**src/rtl/fwd_hazard_unit_pkg.sv**
```systemverilog
// Shared types and constants for the forwarding / hazard controller.
// Tags are stored at ADDR_MAX_W and zero-extended from the port width.
package fwd_hazard_unit_pkg;

   localparam int ADDR_MAX_W = 8;
   localparam int FWD_DEPTH  = 3;
   localparam int FWD_SEL_W  = $clog2(FWD_DEPTH);
   localparam int FWD_RF     = 0;

   typedef struct packed {
      logic                  valid;
      logic                  wb_en;
      logic                  is_load;
      logic [ADDR_MAX_W-1:0] dest;
   } slot_t;

   function automatic int sel_w(input int depth);
      return (depth < 3) ? 1 : $clog2(depth);
   endfunction

endpackage

```
**src/rtl/fwd_hazard_unit_match.sv**
```systemverilog
// Nearest-match priority encoder over a window of shadow slots.
// Index 0 of the window is the youngest (closest) writer.
module fwd_match
   import fwd_hazard_unit_pkg::*;
#(
   parameter int N           = 2,
   parameter int IDX_W       = 1,
   parameter bit ZERO_REG_EN = 1'b0
) (
   input  slot_t [N-1:0]          slots,
   input  logic [ADDR_MAX_W-1:0]  src,
   input  logic                   used,
   output logic                   hit,
   output logic [IDX_W-1:0]       idx
);

   logic live;

   assign live = used & ~(ZERO_REG_EN & (src == '0));

   // Scan oldest to youngest so the nearest writer is the last to win.
   always_comb begin
      hit = 1'b0;
      idx = '0;
      for (int k = N - 1; k >= 0; k--) begin
         if (live && slots[k].valid && slots[k].wb_en
             && slots[k].dest == src) begin
            hit = 1'b1;
            idx = IDX_W'(k);
         end
      end
   end

endmodule

```
**src/rtl/fwd_hazard_unit.sv**
```systemverilog
// Forwarding select and load-use hazard control for the integer pipe.
// Keeps a shadow pipeline of destination tags from EXE onward.
module fwd_hazard_unit
   import fwd_hazard_unit_pkg::*;
#(
   parameter int ADDR_W      = 4,
   parameter int NUM_SRC     = 3,
   parameter int DEPTH       = 3,
   parameter int LOAD_STAGE  = 2,
   parameter bit ZERO_REG_EN = 1'b0,
   localparam int SEL_W      = sel_w(DEPTH)
) (
   input  logic                       clk,
   input  logic                       rst,
   input  logic                       id_valid,
   input  logic [NUM_SRC*ADDR_W-1:0]  id_src,
   input  logic [NUM_SRC-1:0]         id_src_used,
   input  logic [ADDR_W-1:0]          id_dest,
   input  logic                       id_wb_en,
   input  logic                       id_is_load,
   input  logic                       mem_busy,
   input  logic                       flush,
   output logic                       stall,
   output logic [NUM_SRC*SEL_W-1:0]   fwd_sel,
   output logic [31:0]                stall_cnt
);

   typedef logic [ADDR_MAX_W-1:0] reg_t;

   slot_t [DEPTH-1:0]   slot_q;
   reg_t [NUM_SRC-1:0]  src_q;
   logic [NUM_SRC-1:0]  used_q;
   reg_t [NUM_SRC-1:0]  id_reg;
   logic [NUM_SRC-1:0]  lu_src;
   logic                load_use;
   logic                accept;
   slot_t               id_slot;

   for (genvar s = 0; s < NUM_SRC; s++) begin : g_src
      logic             f_hit;
      logic             l_hit;
      logic [SEL_W-1:0] f_idx;
      logic [SEL_W-1:0] l_idx;

      assign id_reg[s] = reg_t'(id_src[s*ADDR_W +: ADDR_W]);

      fwd_match #(
         .N(DEPTH - 1), .IDX_W(SEL_W), .ZERO_REG_EN(ZERO_REG_EN)
      ) u_fwd (
         .slots (slot_q[DEPTH-1:1]),
         .src   (src_q[s]),
         .used  (used_q[s]),
         .hit   (f_hit),
         .idx   (f_idx)
      );

      fwd_match #(
         .N(DEPTH - 1), .IDX_W(SEL_W), .ZERO_REG_EN(ZERO_REG_EN)
      ) u_lu (
         .slots (slot_q[DEPTH-2:0]),
         .src   (id_reg[s]),
         .used  (id_src_used[s]),
         .hit   (l_hit),
         .idx   (l_idx)
      );

      assign fwd_sel[s*SEL_W +: SEL_W] =
         (slot_q[0].valid && f_hit) ? f_idx + SEL_W'(1)
                                    : SEL_W'(FWD_RF);

      assign lu_src[s] = l_hit && slot_q[l_idx].is_load
                         && (int'(l_idx) + 1 < LOAD_STAGE);
   end

   assign load_use = |lu_src;
   assign accept   = id_valid & ~flush & ~load_use;
   assign stall    = mem_busy
                     | (~rst & load_use & id_valid & ~flush);

   // Build the EXE entry: the ID instruction or an all-zero bubble.
   always_comb begin
      id_slot = '0;
      if (accept) begin
         id_slot.valid   = 1'b1;
         id_slot.wb_en   = id_wb_en;
         id_slot.is_load = id_is_load;
         id_slot.dest    = reg_t'(id_dest);
      end
   end

   // Shadow tag pipeline: holds while memory is busy.
   always_ff @(posedge clk) begin
      if (rst) begin
         slot_q <= '0;
         src_q  <= '0;
         used_q <= '0;
      end else if (!mem_busy) begin
         for (int i = DEPTH - 1; i > 0; i--) begin
            slot_q[i] <= slot_q[i-1];
         end
         slot_q[0] <= id_slot;
         src_q     <= accept ? id_reg : '0;
         used_q    <= accept ? id_src_used : '0;
      end
   end

   // Saturating count of stalled cycles.
   always_ff @(posedge clk) begin
      if (rst) begin
         stall_cnt <= '0;
      end else if (stall && stall_cnt != 32'hFFFF_FFFF) begin
         stall_cnt <= stall_cnt + 32'd1;
      end
   end

endmodule
```
**config.mk**
```make
export PLATFORM = ihp-sg13g2
export DESIGN_NAME = fwd_hazard_unit
export DESIGN_NICKNAME = d
export VERILOG_FILES = /design/src/rtl/fwd_hazard_unit_pkg.sv /design/src/rtl/fwd_hazard_unit_match.sv /design/src/rtl/fwd_hazard_unit.sv
export SDC_FILE = /design/constraint.sdc
export NUM_CORES = 1
export LEC_CHECK = 0
export BUFFER_PORTS_ARGS = -buffer_cell sg13g2_buf_4
export CAP_MARGIN = 20
export CORE_MARGIN = 22
export CORE_UTILIZATION = 50
export DETAILED_ROUTE_END_ITERATION = 10
export PLACE_DENSITY = 0.82
export SETUP_SLACK_MARGIN = 0.02
export SYNTH_ARGS = -nofsm -noshare
export SYNTH_HDL_FRONTEND = slang
export SYNTH_SLANG_ARGS = --single-unit
```
**constraint.sdc**
```tcl
create_clock -name clk -period 4.3 [get_ports clk]
set_clock_uncertainty 0.05 [all_clocks]
set_input_delay 0.215 -clock clk [delete_from_list [all_inputs] [get_ports clk]]
set_output_delay 0.215 -clock clk [all_outputs]
set_load 0.03 [all_outputs]
```
**ihp-sg13g2_excerpts/config.mk**
```make
# Excerpt of ihp-sg13g2/config.mk
# A value set with ?= is a default, which the design's own settings replace.
export DONT_USE_CELLS += \
sg13g2_lgcp_1 \
sg13g2_sighold \
sg13g2_slgcp_1 \
sg13g2_dfrbp_2
export MIN_ROUTING_LAYER    ?= Metal2
export MAX_ROUTING_LAYER    ?= Metal5
```
**ihp-sg13g2_excerpts/tech.lef**
```lef
# Excerpt of ihp-sg13g2/lef/sg13g2_tech.lef
LAYER Metal1
  TYPE ROUTING ;
  DIRECTION HORIZONTAL ;
  PITCH 0.42 ;
  WIDTH 0.16 ;
END Metal1
LAYER Metal2
  TYPE ROUTING ;
  DIRECTION VERTICAL ;
  PITCH 0.48 ;
  WIDTH 0.20 ;
END Metal2
LAYER Metal3
  TYPE ROUTING ;
  DIRECTION HORIZONTAL ;
  PITCH 0.42 ;
  WIDTH 0.20 ;
END Metal3
LAYER Metal4
  TYPE ROUTING ;
  DIRECTION VERTICAL ;
  PITCH 0.48 ;
  WIDTH 0.20 ;
END Metal4
LAYER Metal5
  TYPE ROUTING ;
  DIRECTION HORIZONTAL ;
  PITCH 0.42 ;
  WIDTH 0.20 ;
END Metal5
# Excerpt of ihp-sg13g2/lef/sg13g2_stdcell.lef
SITE CoreSite
  CLASS CORE ;
  SIZE 0.48 BY 3.78 ;
END CoreSite
```
**ihp-sg13g2_excerpts/setRC.tcl**
```tcl
# Excerpt of ihp-sg13g2/setRC.tcl
# Resistance in kohm and capacitance in pF, per um of wire. Final timing uses extracted values instead.
set_layer_rc -layer Metal2 -resistance 2.53519E-03 -capacitance 1.69121E-04
set_layer_rc -layer Metal3 -resistance 1.54329E-03 -capacitance 1.82832E-04
set_layer_rc -layer Metal4 -resistance 6.31424E-04 -capacitance 1.66454E-04
set_layer_rc -layer Metal5 -resistance 6.84051E-04 -capacitance 8.57431E-05
set_wire_rc -signal -resistance 2.07259E-03 -capacitance 1.73072E-04
set_wire_rc -clock -resistance 2.48603E-03 -capacitance 1.44812E-04
```
**ihp-sg13g2_excerpts/cells.lib**
```liberty
/* Parts of the Liberty data used for synthesis and timing (excerpt, values as in the source). It
   holds, for a selection of cell families, the type with the most instances after synthesis of run
   1. Some cells of the worst setup path after layout of run 1 are included. Some of that path's
   arcs have their delay table, in full. The other tables are samples, cut to their first index
   points. Everything else is left out. */
/* ihp-sg13g2/lib/sg13g2_stdcell_typ_1p20V_25C.lib */
library (sg13g2_stdcell_typ_1p20V_25C) {
  delay_model : table_lookup;
  capacitive_load_unit (1,pf);
  leakage_power_unit : "1pW";
  time_unit : "1ns";
  voltage_unit : "1V";
  nom_temperature : 25;
  nom_voltage : 1.2;
  operating_conditions (sg13g2_stdcell_typ_1p20V_25C) {
    process : 1;
    temperature : 25;
    voltage : 1.2;
  }
  lu_table_template (TIMING_DELAY_7x7ds1) {
    variable_1 : input_net_transition;
    variable_2 : total_output_net_capacitance;
  }
  power_lut_template (passive_POWER_7x1ds1) {
    variable_1 : input_transition_time;
  }
  cell (sg13g2_a21oi_1) {
    area : 9.072;
    cell_leakage_power : 114.477;
    pin (Y) {
      direction : "output";
      function : "!((A1*A2)+B1)";
      max_capacitance : 0.3;
    }
    pin (A1) {
      direction : "input";
      capacitance : 0.00301392;
    }
    pin (A2) {
      direction : "input";
      capacitance : 0.00304949;
    }
    pin (B1) {
      direction : "input";
      capacitance : 0.00287829;
    }
  }
  cell (sg13g2_and2_1) {
    area : 9.072;
    cell_leakage_power : 137.61;
    pin (X) {
      direction : "output";
      function : "(A*B)";
      max_capacitance : 0.3;
    }
    pin (A) {
      direction : "input";
      capacitance : 0.00254256;
    }
    pin (B) {
      direction : "input";
      capacitance : 0.00253612;
    }
  }
  cell (sg13g2_buf_1) {
    area : 7.2576;
    pin (X) {
      direction : "output";
      function : "A";
      max_capacitance : 0.3;
      timing () {
        related_pin : "A";
        timing_sense : positive_unate;
        timing_type : combinational;
        cell_rise (TIMING_DELAY_7x7ds1) {
          index_1 ("0.0186, 0.0966, 0.174, 0.3294, 0.6408, 1.263, 2.5074");
          index_2 ("0.001, 0.0234, 0.039, 0.0648, 0.108, 0.18, 0.3");
          values ( \
            "0.0497009, 0.115315, 0.158891, 0.230819, 0.350969, 0.551218, 0.884669", \
            "0.0829743, 0.149228, 0.192875, 0.26469, 0.385024, 0.585176, 0.91895", \
            "0.103788, 0.170779, 0.214343, 0.286279, 0.406452, 0.606907, 0.940268", \
            "0.132908, 0.202704, 0.246186, 0.317797, 0.437829, 0.63809, 0.971759", \
            "0.172056, 0.249008, 0.292117, 0.363637, 0.483223, 0.683356, 1.01661", \
            "0.224761, 0.315172, 0.358203, 0.429152, 0.5489, 0.747993, 1.08054", \
            "0.295565, 0.406667, 0.45348, 0.525325, 0.64542, 0.845755, 1.1786" \
          );
        }
      }
    }
    pin (A) {
      direction : "input";
      capacitance : 0.00226339;
    }
  }
  cell (sg13g2_dfrbpq_1) {
    area : 48.9888;
    cell_leakage_power : 510.516;
    pin (Q) {
      direction : "output";
      function : "IQ";
      max_capacitance : 0.3;
    }
    pin (CLK) {
      direction : "input";
      capacitance : 0.00276968;
      internal_power () {
        rise_power (passive_POWER_7x1ds1) {
          index_1 ("0.0186, 0.0966");
          values ( \
            "0.0110468, 0.0106605" \
          );
        }
      }
    }
    pin (D) {
      direction : "input";
      capacitance : 0.00141962;
    }
    pin (RESET_B) {
      direction : "input";
      capacitance : 0.00508666;
    }
    ff (IQ,IQN) {
      clear : "RESET_B'";
      clocked_on : "CLK";
      next_state : "D";
    }
  }
  cell (sg13g2_nand2_1) {
    area : 7.2576;
    cell_leakage_power : 81.2456;
    pin (Y) {
      direction : "output";
      function : "!(A*B)";
      max_capacitance : 0.3;
    }
    pin (A) {
      direction : "input";
      capacitance : 0.00288593;
    }
    pin (B) {
      direction : "input";
      capacitance : 0.00297812;
    }
  }
  cell (sg13g2_nand3_1) {
    area : 9.072;
    pin (Y) {
      direction : "output";
      function : "!(A*B*C)";
      max_capacitance : 0.3;
      timing () {
        related_pin : "B";
        timing_sense : negative_unate;
        timing_type : combinational;
        cell_fall (TIMING_DELAY_7x7ds1) {
          index_1 ("0.0186, 0.0966, 0.174, 0.3294, 0.6408, 1.263, 2.5074");
          index_2 ("0.001, 0.0234, 0.039, 0.0648, 0.108, 0.18, 0.3");
          values ( \
            "0.0533148, 0.188643, 0.281644, 0.435409, 0.692412, 1.12095, 1.83511", \
            "0.0793009, 0.223065, 0.316535, 0.470481, 0.727995, 1.15692, 1.87092", \
            "0.0964369, 0.254611, 0.349713, 0.504202, 0.761771, 1.19054, 1.9057", \
            "0.119542, 0.308527, 0.411013, 0.569884, 0.82877, 1.25777, 1.97299", \
            "0.151558, 0.395689, 0.514605, 0.689952, 0.960926, 1.39386, 2.10871", \
            "0.19783, 0.52577, 0.675432, 0.886294, 1.19177, 1.65365, 2.38264", \
            "0.268195, 0.709684, 0.911292, 1.18024, 1.55747, 2.09096, 2.88425" \
          );
        }
      }
    }
    pin (A) {
      direction : "input";
      capacitance : 0.00287977;
    }
    pin (B) {
      direction : "input";
      capacitance : 0.00300949;
    }
    pin (C) {
      direction : "input";
      capacitance : 0.00297917;
    }
  }
  cell (sg13g2_xor2_1) {
    area : 14.5152;
    cell_leakage_power : 184.817;
    pin (X) {
      direction : "output";
      function : "(A^B)";
      max_capacitance : 0.3;
    }
    pin (A) {
      direction : "input";
      capacitance : 0.00574527;
    }
    pin (B) {
      direction : "input";
      capacitance : 0.00513561;
    }
  }
}
```
==> Use of the excerpt's cells after synthesis of run 1 <==
{ "synth_cells_by_type": {"columns": ["cell_type", "n", "area_um2"], "rows": [
  ["dfrbpq_1", 66, 3233.3],
  ["a21oi_1", 35, 317.5],
  ["nand2_1", 34, 246.8],
  ["and2_1", 31, 281.2],
  ["xor2_1", 24, 348.4],
  ["nand3_1", 22, 199.6],
  ["buf_1", 17, 123.4],
  ["other types (29)", 195, 2307.8],
  ["all cells", 424, 7057.9]
]} }

==> Cell delays on the worst setup path of the routed design of run 1 <==
Extracted parasitics: loads include the wires, and delays are computed at the effective capacitance, not at the whole load.
{ "layout_launch": {"kind": "input -> output", "port_arrival_ns": 0.2150} }
{ "layout_path_arcs": {"columns": ["cell_type", "arc", "edges", "input_wire_delay_ns", "in_slew_ns", "fanout", "load_cap_pF", "cell_delay_ns", "out_arrival_ns"], "rows": [
  ["dlygate4sd3_1", "A->X", "fall->fall", 0.0001, 0.0001, 1, 0.0062, 0.3666, 0.5817],
  ["buf_4", "A->X", "fall->fall", 0.0001, 0.0455, 2, 0.0128, 0.0836, 0.6653],
  ["xor2_1", "B->X", "fall->fall", 0.0002, 0.0254, 1, 0.0045, 0.0932, 0.7587],
  ["nor3_1", "A->Y", "fall->rise", 0.0000, 0.0564, 2, 0.0148, 0.2119, 0.9706],
  ["nand3_1", "B->Y", "rise->fall", 0.0003, 0.2166, 1, 0.0050, 0.1326, 1.1034],
  ["and4_1", "C->X", "fall->fall", 0.0000, 0.0873, 8, 0.0356, 0.1937, 1.2972],
  ["inv_2", "A->Y", "fall->rise", 0.0005, 0.1181, 6, 0.0235, 0.0849, 1.3826],
  ["buf_1", "A->X", "rise->rise", 0.0002, 0.0710, 6, 0.0358, 0.1722, 1.5550],
  ["buf_4", "A->X", "rise->rise", 0.0009, 0.1514, 1, 0.0332, 0.1605, 1.7164]
]} }
{ "layout_capture": {"arrival_time_ns": 1.7169, "t_required_ns": 4.0350, "path_slack_ns": 2.3181} }

==> summary.txt, run 1 <==
Run status
  – Status: finished with violations
  – Failing checks: fanout limit

Clocking
  – Postcts setup bufs: 0
  – Cts bufs inserted: 17
  – Clock transition at path regs: 0.03 ns
  – Number of clock sinks: 66
  – Post_cts resized: 0
  – Clock buffer depth: 2
  – Hold buffers post-CTS: 0
  – H-Tree Depth: 4
  – Later-pin clock latency in the skew report: 0.33 ns
  – TritonCTS clock tree: built
  – Root Buffer: buf_4

Floorplan
  – Core area: 13900 um^2
  – Die Wd: 163 um
  – Initial core utilization: 50.8%
  – I/O pin cnt: 65
  – Die Y: 163 um
  – Die area: 26500 um^2
  – Row count: 31
  – Tapcell count: 0

Yosys
  – Syn Std Cell Area: 7060 um^2
  – Top cells by count, synth: dfrbpq_1, a21oi_1, nand2_1, and2_1, xor2_1
  – Top cells by area, synth: dfrbpq_1, xor2_1, a21oi_1
  – Mux share of post-synthesis cell area: 1.54%
  – Share of the synthesized area in the top cell type: 45.8%
  – Complex-gate fraction of the synthesized area: 12.4%
  – Largest family of logic cells by synthesized area: simple AND/OR/NAND/NOR gates
  – Xor/xnor share of the synthesized area: 7.40%
  – Netlist cell types: 36
  – Sequential area share after synthesis: 45.8%
  – FF+latch count, synth: 66
  – Cell taking the most area after synthesis: dfrbpq_1
  – Post-Syn Instances: 424
  – Mean Syn Cell Area: 16.6 um^2
  – Yosys warnings: 1
  – Simple-Gate Fraction of Synth Area: 25.4%
  – Synth Flop Type: dfrbpq_1
  – Most frequent cell after synthesis: dfrbpq_1

Timing
  – Slew @ Worst Pin: 0.258 ns
  – Final setup fails: 0
  – Final Max Slew Viols: 0
  – Final hold vios: 0
  – Unrepaired setup endpoints after global routing: false
  – Worst relative slew slack: 89.7%
  – Tmin final: 1.98 ns
  – Pins over their fanout limit: 1
  – Maximum clock rate: 505 MHz
  – Final worst-path cycle share: 46.1%
  – Setup_tns: 0 ns

Power
  – Sw Share: 15.9%
  – Clock share of power: 33.9%
  – Net Sw Power: 0.220 mW
  – Maximum VDD drop: 1730 uV
  – Power Density: 156 nW/um^2
  – Power share of the combinational group: 4.9%
  – Total Power: 1.38 mW
  – Flop pwr share: 61.2%
  – Static Leakage: 368 nW
  – Pint: 1.16 mW

Global route
  – GRT Total Usage: 7.39%
  – Largest net degree at the start of global routing: 17
  – First-pass GRT wire length: 22.1 mm
  – Antenna violations before repair: 0
  – Total global routing overflow: 0
  – Vias in the first global route: 3414

Place
  – Placed instance count: 541
  – Gpl congestion: 0.510
  – Post-DP HPWL: 10.9 mm
  – I/O Buffers: 64
  – Cell Area, Placed: 8170 um^2

Final layout
  – Cell Count, Final, Fillers Out: 585
  – Final Cell Area: 8850 um^2
  – Net count reported at finish: 599
  – Area taken by multi-input logic gates: 3300 um^2
  – Register area: 3230 um^2
  – Fraction of layout cells with a size suffix above 1: 15.0%
  – Antenna cells: 0
  – Area Overhead vs Synth: 25.4%
  – Fillers: 699

Job
  – # Max-Cap Violations: 0

Worst setup path
  – Critical path capture point: stall
  – Crit path launch: id_src[1]
  – Most used cell, CP: buf_4
  – Cell family with the largest share of critical-path delay: buffers and inverters
  – Levels on crit path: 9
  – Critical Path Source Type: input pin
  – R2r endpoint: stall_cnt[25]
  – Critical Path AT: 1.72 ns
  – Setup slack, reg-to-reg: 2.48 ns
  – Critical Path RT: 4.03 ns
  – Slowest Stage Delay on Critical Path: 0.37 ns
  – Cells on worst reg2reg path: 9
  – Worst path slowest cell: dlygate4sd3_1
  – R2R Path Start: slot_q[10]
  – Critical Path Fanout Max: 8
  – Worst-path cell chain: dlygate4sd3_1 -> buf_4 -> xor2_1 -> nor3_1 -> nand3_1 -> and4_1 -> inv_2 -> buf_1 -> buf_4
  – Crit Path Class: in2out
  – Buf/Inv on CP: 5
  – CP Capture Type: primary output

Detailed routing
  – Initial DRC Count: 166
  – Vias/cell: 5.78
  – Via count: 3384
  – Drt pass-1 iters: 4
  – WL/cell: 24.2 um
  – Drc violations: 0
  – Antenna Violating Nets Remaining: 0
  – Routed WL: 14.2 mm

Worst hold path
  – Min-delay worst type: in2reg
## metrics by stage
step | util, % | setup WS, ns | hold WS (ns)
3_3_place_gp | 58.8 | 2.52 | 0.243
4_1_cts | 62.2 | 2.36 | 0.00337
2_1_floorplan | - | 2.76 | 0.229
3_5_place_dp | 58.8 | 2.46 | 0.247
6_report | 63.7 | 2.32 | 0.0307
5_1_grt | 63.7 | 2.20 | -0.000364
## placed cells by master (no fill, tap or decap), drive strengths merged
cell type and instances:
dlygate4sd3 13, nand2 34, mux2 6, nand2b 1
or3 20, xor2 24, nor3 8, xnor2 12
a22oi 2, nor2 15, buf 108, o21ai 22
nand3 22, inv 21, or4 2, nand3b 1
a21o 23, nor4 10, or2 3, dfrbpq 66
and4 7, a221oi 1, a21oi 37, and3 5
nor2b 6, nand4 19, tiehi 66, and2 31
## final cells by class
cell class              instances  area share [%]
clock buffers                  17            4.43
clock inverters                14           0.861
inverters                       7           0.451
multi-input cells             311            37.2
flip-flops and latches         66            36.5
tie cells                      66            5.41
repair buffers                104            15.1
## layer usage
layer   wire length (um)  global-route usage, %
Metal5                 0                      0
Metal4               577                  0.104
Metal3              6050                   11.5
Metal2              7550                   18.9
## state kept, by name, summed over array words and instances, names as in the netlist
register / flops
stall_cnt: 32
slot_q: 19
src_q: 12
used_q: 3
## worst reg2reg max path, stage delays in order, from the launching register on
cell and delay, ns:
dfrbpq_1 0.28, nand3_1 0.19, nor3_2 0.14, nand3_1 0.10, and4_1 0.20, buf_1 0.17, buf_1 0.16, buf_1 0.16
or3_1 0.17, a21oi_1 0.08
## logic make-up (layout without fill, tap and decap cells)
group                     after synthesis  in the layout
AOI/OAI and AO/OA                      85             85
other                                   1             66
muxes                                   6              6
DFF                                    66             66
and+or+nand+nor                       184            184
xor gates and xnor gates               36             36
buffers and inverters                  46            142
## power by group through the flow
stage          Combinational (mW)  Clock [mW]  Sequential (mW)
2_1_floorplan              0.0393           0            0.852
3_3_place_gp               0.0571           0            0.854
3_5_place_dp               0.0584           0            0.854
4_1_cts                    0.0588       0.476            0.845
5_1_grt                    0.0750       0.504            0.845
6_report                   0.0678       0.468            0.846
## how the worst min path moves through the flow
stage,slack [ns],cells after the start,to,startpoint
2_1_floorplan,0.23,2,slot_q[31],slot_q[31]
3_3_place_gp,0.24,2,slot_q[31],slot_q[31]
3_5_place_dp,0.25,2,slot_q[31],slot_q[31]
4_1_cts,0.003,2,slot_q[3],id_dest[3]
5_1_grt,-0.0004,2,src_q[18],id_src[10]
6_report,0.03,2,src_q[0],id_src[0]
No activity file was read; power rests on OpenSTA's default activity.
==> inputs of run 2 (changes only) <==
--- a/config.mk
+++ b/config.mk
@@ -5,6 +5,7 @@
 export SDC_FILE = /design/constraint.sdc
 export NUM_CORES = 1
 export LEC_CHECK = 0
+export ABC_AREA = 1
 export BUFFER_PORTS_ARGS = -buffer_cell sg13g2_buf_4
 export CAP_MARGIN = 20
 export CORE_MARGIN = 22
==> constraint.sdc (replaced) <==
create_clock -name clk -period 1.9 [get_ports clk]
set_clock_uncertainty 0.05 [all_clocks]
set_input_delay 0.095 -clock clk [delete_from_list [all_inputs] [get_ports clk]]
set_output_delay 0.095 -clock clk [all_outputs]
set_load 0.03 [all_outputs]
==> run 2 against run 1 <==
Effect of this change: the flow still finishes with violations (fanout limit); via count grew 9.0%; synthesized area fell by 5.0%; register-to-register slack worse by 2.4 ns; largest power group unchanged.
==> summary.txt, run 2 <==
Run status
  – Status: finished with violations
  – Failing checks: fanout limit

Worst setup path
  – CP Capture Type: flop
  – Slowest Stage Delay on Critical Path: 0.20 ns (-0.17 ns)
  – Worst path slowest cell: dfrbpq_2
  – Cell family with the largest share of critical-path delay: simple AND/OR/NAND/NOR gates
  – Critical Path RT: 2.06 ns (-1.97 ns)
  – Setup slack, reg-to-reg: 0.06 ns (-2.42 ns)
  – Critical Path AT: 2.00 ns (+0.28 ns)
  – Levels on crit path: 13 (+4)
  – Buf/Inv on CP: 2 (-3)
  – Critical Path Fanout Max: 4 (-4)
  – Worst-path cell chain: nand2_2 -> nor2_2 -> nand4_1 -> buf_2 -> nor3_2 -> nand4_1 -> nor2_2 -> nand3_1 -> nor3_2 -> buf_1 -> xor2_1 -> nand2_1 -> a21oi_1
  – Critical Path Source Type: flop
  – Crit Path Class: reg2reg
  – Cells on worst reg2reg path: 13 (+4)

Clocking
  – H-Tree Depth: 4 (unchanged)
  – Cts bufs inserted: 17 (unchanged)
  – Later-pin clock latency in the skew report: 0.33 ns (about the same)
  – Root Buffer: buf_4
  – Clock buffer depth: 2 (unchanged)
  – Clock transition at path regs: 0.03 ns (about the same)
  – Number of clock sinks: 66 (unchanged)
  – TritonCTS clock tree: built

Timing
  – Slew @ Worst Pin: 0.230 ns (-0.0283 ns)
  – Tmin final: 1.84 ns
  – WHS: 0.152 ns (+0.121 ns)
  – Setup_tns: 0 ns (unchanged)
  – Maximum clock rate: 543 MHz
  – Unrepaired setup endpoints after global routing: true
  – Pins over their fanout limit: 1 (unchanged)
  – Final worst-path cycle share: 97.0%
  – Worst relative slew slack: 90.8% (+1.1 points)
  – Final Max Slew Viols: 0 (unchanged)
  – Final setup fails: 0 (unchanged)
  – Fin worst setup slack: 0.0575 ns (-2.26 ns)
  – Final hold vios: 0 (unchanged)

Job
  – # Max-Cap Violations: 0 (unchanged)

Floorplan
  – Die Wd: 160 um (-1.8%)
  – I/O pin cnt: 65 (unchanged)
  – Die area: 25500 um^2 (-3.6%)
  – Row count: 30 (-3.2%)
  – Tapcell count: 0 (unchanged)
  – Die Y: 160 um (-1.8%)
  – Core area: 13100 um^2 (-5.6%)
  – Initial core utilization: 51.1% (+0.33 points)

Power
  – Power Density: 350 nW/um^2 (+120%)
  – Flop pwr share: 60.0% (-1.2 points)
  – Sw Share: 17.0% (+1.0 points)
  – Clock share of power: 33.4% (-0.5 points)
  – Static Leakage: 304 nW (-17%)
  – Total Power: 3.23 mW (+130%)
  – Power share of the combinational group: 6.7% (+1.8 points)
  – Pint: 2.68 mW (+130%)
  – Net Sw Power: 0.549 mW (+150%)
  – Maximum VDD drop: 9220 uV (+430%)

Yosys
  – Syn Std Cell Area: 6710 um^2 (-5.0%)
  – Mean Syn Cell Area: 14.7 um^2 (-12%)
  – Sequential area share after synthesis: 48.2% (+2.4 points)
  – Netlist cell types: 28 (-22%)
  – Share of the synthesized area in the top cell type: 48.2% (+2.4 points)
  – Cell taking the most area after synthesis: dfrbpq_1
  – Synth Flop Type: dfrbpq_1
  – FF+latch count, synth: 66 (unchanged)
  – Top cells by area, synth: dfrbpq_1, nand2_1, a21oi_1
  – Post-Syn Instances: 457 (+7.8%)
  – Most frequent cell after synthesis: nand2_1
  – Yosys warnings: 1 (unchanged)
  – Top cells by count, synth: nand2_1, dfrbpq_1, nor2_1, a21oi_1, inv_1

Detailed routing
  – Drt pass-1 iters: 4 (unchanged)
  – Via count: 3688 (+9.0%)
  – Initial DRC Count: 278 (+67%)
  – WL/cell: 21.9 um (-9.6%)
  – Vias/cell: 5.50 (-5.0%)
  – Routed WL: 14.7 mm (+3.7%)
  – Drc violations: 0 (unchanged)
  – Antenna Violating Nets Remaining: 0 (unchanged)

Final layout
  – Largest regs: stall_cnt: 32 flops, slot_q: 19 flops, src_q: 12 flops
  – Largest register FFs: 32 (unchanged)
  – Antenna cells: 0 (unchanged)
  – Commonest non-fill, non-tap cell in the layout: nand2_1
  – Net count reported at finish: 684 (+14%)
  – Register with the most flip-flops: stall_cnt
  – Most frequent cells in the layout: nand2_1, buf_4, tiehi
  – Area Overhead vs Synth: 37.7%
  – Fraction of layout cells with a size suffix above 1: 15.8% (+0.75 points)
  – Layout Utilization: 70.4% (+6.7 points)

Place
  – Gpl congestion: 0.516 (+1.1%)
  – Dpl ws: 0.00728 ns (-2.45 ns)
  – Post-DP HPWL: 10.8 mm (-0.92%)
  – I/O Buffers: 64 (unchanged)

Global route
  – Total global routing overflow: 0 (unchanged)
  – Largest net degree at the start of global routing: 17 (unchanged)
  – Vias in the first global route: 3605 (+5.6%)
  – First-pass GRT wire length: 23.1 mm (+4.8%)
  – Antenna violations before repair: 0 (unchanged)
  – GRT Total Usage: 7.90% (+0.51 points)

Worst hold path
  – Min-delay worst type: in2reg
  – Depth of the worst hold-timing path: 7 (+5)
## run 2: cell types whose count changed in the layout (fill, tap and decap cells not counted), sizes merged, moves of 9 or more
cell         previous run  this run
dlygate4sd3            13        25
or3                    20         0
a22oi                   2        28
buf                   108       132
inv                    21        56
xnor2                  12        22
nand2                  34        83
xor2                   24        15
nor2                   15        48
and2                   31         4
a21o                   23         0
## run 2: worst paths after layout
path                 from             to
min              id_valid  stall_cnt[27]
max reg2reg  stall_cnt[0]  stall_cnt[22]
min reg2reg    slot_q[21]     slot_q[21]
max          stall_cnt[0]  stall_cnt[22]
## run 2: kinds of logic (layout without fill, tap and decap cells)
family | count (synthesis) | in the layout | share of synthesized area [%]
flip-flops | 66 | 66 | 48.2
AND/OR/NAND/NOR | 198 | 198 | 24.3
buffers and inverters | 64 | 213 | 6.22
other | 1 | 66 | 0.108
AO/OA/AOI/OAI | 91 | 91 | 13.1
XOR/XNOR | 37 | 37 | 8.01
## run 2: layout make-up
class                      count  area (um^2)
clock inverter                14         76.2
sequential                    66         3240
clock buffer                  18          399
inverter                      42          229
fill                         617         3880
tie                           66          479
multi-input combinational    326         3080
timing repair buffer         139         1730
## run 2: per-layer routing
metal	global-route usage [%]	vias up	wire length (um)	share of wire [%]
Metal5	0	-	3	0.020
Metal3	11.2	151	5730	39
Metal1	-	1925	-	-
Metal2	21.6	1610	8110	55
Metal4	0.0889	2	869	5.9
## run 2: metrics by stage
step,instance area [um^2],cells
floorplan,7190,522
detailed placement,8170,597
finish,9230,671
CTS,9080,657
global placement,8170,597
global route,9230,671
## run 2: timing repair
action | in CTS | in global routing
setup buffers | 3 | 14
pin swaps | 1 | 8
hold endpoints to repair | 27 | 0
hold buffers | 25 | 0
endpoints found under the setup margin | 13 | 30
resized for setup | 2 | 11
## run 2: power by group through the flow
stage / Sequential [mW] / Combinational (mW) / Clock, mW
6_report: 1.94 / 0.215 / 1.08
2_1_floorplan: 1.95 / 0.102 / 0
4_1_cts: 1.94 / 0.201 / 1.09
3_5_place_dp: 1.96 / 0.167 / 0
3_3_place_gp: 1.95 / 0.162 / 0
5_1_grt: 1.94 / 0.234 / 1.15
## run 2: worst min-delay path, delay by kind of cell
family | cells | cell delay [ns]
buf+inv | 3 | 0.16
compound gates | 2 | 0.14
simple gates | 2 | 0.10
==> inputs of run 3 (changes only) <==
--- a/config.mk
+++ b/config.mk
@@ -12,6 +12,7 @@
 export CORE_UTILIZATION = 50
 export DETAILED_ROUTE_END_ITERATION = 10
 export PLACE_DENSITY = 0.82
+export RECOVER_POWER = 25
 export SETUP_SLACK_MARGIN = 0.02
 export SYNTH_ARGS = -nofsm -noshare
 export SYNTH_HDL_FRONTEND = slang
==> run 3 against run 2 <==
Effect of this change: the run still ends with fanout limit unresolved; largest power group unchanged; utilization fell by 1.2 points; cell count did not move; sequential power barely moved.
==> summary.txt, run 3 (same netlist as run 2, synthesis figures left out) <==
Run status
  – Status: finished with violations
  – Failing checks: fanout limit

Clocking
  – Root Buffer: buf_4
  – Number of clock sinks: 66 (unchanged)
  – H-Tree Depth: 4 (unchanged)
  – Clock buffer depth: 2 (unchanged)
  – Later-pin clock latency in the skew report: 0.33 ns (about the same)
  – TritonCTS clock tree: built
  – Cts bufs inserted: 17 (unchanged)
  – Clock transition at path regs: 0.03 ns (about the same)

Timing
  – Pins over their fanout limit: 1 (unchanged)
  – Worst relative slew slack: 90.8% (about the same)
  – Maximum clock rate: 541 MHz (-0.35%)
  – Unrepaired setup endpoints after global routing: true
  – Slew @ Worst Pin: 0.230 ns (+0.00000906 ns)
  – Final worst-path cycle share: 97.3% (+0.34 points)
  – Final hold vios: 0 (unchanged)
  – Final setup fails: 0 (unchanged)
  – Final Max Slew Viols: 0 (unchanged)
  – WHS: 0.151 ns (-0.000611 ns)
  – Tmin final: 1.85 ns (+0.00650 ns)

Global route
  – Vias in the first global route: 3605 (unchanged)
  – First-pass GRT wire length: 23.1 mm (unchanged)
  – Antenna violations before repair: 0 (unchanged)
  – GRT Total Usage: 7.90% (unchanged)
  – Largest net degree at the start of global routing: 17 (unchanged)
  – Total global routing overflow: 0 (unchanged)

Detailed routing
  – WL/cell: 22.0 um (+0.41%)
  – Via count: 3704 (+0.43%)
  – Vias/cell: 5.52 (+0.43%)
  – Initial DRC Count: 305 (+9.7%)
  – Drt pass-1 iters: 4 (unchanged)
  – Antenna Violating Nets Remaining: 0 (unchanged)
  – Drc violations: 0 (unchanged)
  – Routed WL: 14.8 mm (+0.41%)

Final layout
  – Fraction of layout cells with a size suffix above 1: 12.5% (-3.3 points)
  – Antenna cells: 0 (unchanged)
  – Register with the most flip-flops: stall_cnt
  – Layout Utilization: 69.2% (-1.2 points)
  – Commonest non-fill, non-tap cell in the layout: nand2_1
  – Largest register FFs: 32 (unchanged)
  – Cell Count, Final, Fillers Out: 671 (unchanged)
  – Area Overhead vs Synth: 35.3%
  – Most frequent cells in the layout: nand2_1, tiehi, buf_1
  – Largest regs: stall_cnt: 32 flops, slot_q: 19 flops, src_q: 12 flops
  – Net count reported at finish: 684 (unchanged)

Floorplan
  – Row count: 30 (unchanged)
  – Die area: 25500 um^2 (unchanged)
  – Die Wd: 160 um (unchanged)
  – Tapcell count: 0 (unchanged)
  – Initial core utilization: 51.1% (unchanged)
  – Core area: 13100 um^2 (unchanged)
  – Die Y: 160 um (unchanged)
  – I/O pin cnt: 65 (unchanged)

Worst hold path
  – Hold EP: stall_cnt[27]
  – Hold path startpoint: id_valid
  – Min-delay worst type: in2reg
  – Depth of the worst hold-timing path: 7 (unchanged)

Worst setup path
  – Setup slack, reg-to-reg: 0.05 ns (about the same)
  – Worst path slowest cell: dfrbpq_2
  – R2R Path Start: stall_cnt[0]
  – Critical Path Fanout Max: 4 (unchanged)
  – Cell family with the largest share of critical-path delay: simple AND/OR/NAND/NOR gates
  – CP Capture Type: flop
  – Buf/Inv on CP: 2 (unchanged)
  – Critical Path AT: 2.01 ns (about the same)
  – R2r endpoint: stall_cnt[22]
  – Crit Path Class: reg2reg
  – Worst-path cell chain: nand2_2 -> nor2_2 -> nand4_1 -> buf_2 -> nor3_2 -> nand4_1 -> nor2_2 -> nand3_1 -> nor3_2 -> buf_1 -> xor2_1 -> nand2_1 -> a21oi_1
  – Critical Path RT: 2.06 ns (about the same)
  – Critical Path Source Type: flop
  – Slowest Stage Delay on Critical Path: 0.20 ns (about the same)
  – Cells on worst reg2reg path: 13 (unchanged)

Place
  – I/O Buffers: 64 (unchanged)
  – Placed instance count: 597 (unchanged)
  – Gpl congestion: 0.516 (unchanged)
  – Post-DP HPWL: 10.8 mm (unchanged)

Power
  – Maximum VDD drop: 9250 uV (+0.34%)
  – Power Density: 356 nW/um^2 (+1.8%)
  – Total Power: 3.23 mW (about the same)
  – Static Leakage: 307 nW (+0.92%)

Job
  – # Max-Cap Violations: 0 (unchanged)
run 3: power breakdown:
part           total [mW]  internal (mW)  switching [mW]
combinational       0.214          0.102           0.112
sequential           1.94           1.91          0.0213
clock                1.08          0.662           0.417
run 3: worst max-delay path by stage:
| stage | start | end | slack, ns | cells after the start |
|---|---|---|---|---|
| floorplan | stall_cnt[0] | stall_cnt[25] | -0.01 | 13 |
| global placement | stall_cnt[0] | stall_cnt[25] | 0.1 | 14 |
| detailed placement | stall_cnt[0] | stall_cnt[26] | 0.007 | 13 |
| CTS | stall_cnt[0] | stall_cnt[23] | 0.04 | 14 |
| global route | stall_cnt[0] | stall_cnt[23] | -0.09 | 14 |
| finish | stall_cnt[0] | stall_cnt[22] | 0.05 | 13 |
run 3: final cells by class:
type | count | area, um^2
Timing Repair Buffer | 139 | 1570
Clock inverter | 14 | 76.2
Inverter | 42 | 229
Sequential cell | 66 | 3240
Clock buffer | 18 | 399
Multi-Input combinational cell | 326 | 3080
Fill cell | 636 | 4040
Tie cell | 66 | 479
run 3: per-layer routing:
layer   wire length (um)  vias to the layer above  track usage, %
Metal3              5750                      134            11.2
Metal2              8240                     1645            21.6
Metal1                 -                     1925               -
Metal5                 0                        -               0
Metal4               774                        0          0.0889
run 3: through the flow:
step / setup WS [ns] / area, um^2 / TNS (ns)
after floorplan: -0.0125 / 7190 / -0.0284
after global placement: 0.0964 / 8170 / 0
after detailed placement: 0.00728 / 8170 / 0
after CTS: 0.0390 / 9080 / 0
after global routing: -0.0926 / 9070 / -1.52
final: 0.0510 / 9070 / 0
run 3: worst min-delay path, cell delays in order:
cell and delay (ns):
buf_4 0.06, inv_1 0.04, nor3_1 0.04, nand3_1 0.06, a221oi_1 0.08, inv_1 0.06, a21oi_1 0.06
run 3: what timing repair did:
item	4_1_cts	5_1_grt
setup buffers	3	14
hold endpoints to repair	27	0
pin swaps	1	8
hold buffers	25	0
setup endpoints to repair	13	30
resized for setup	2	11
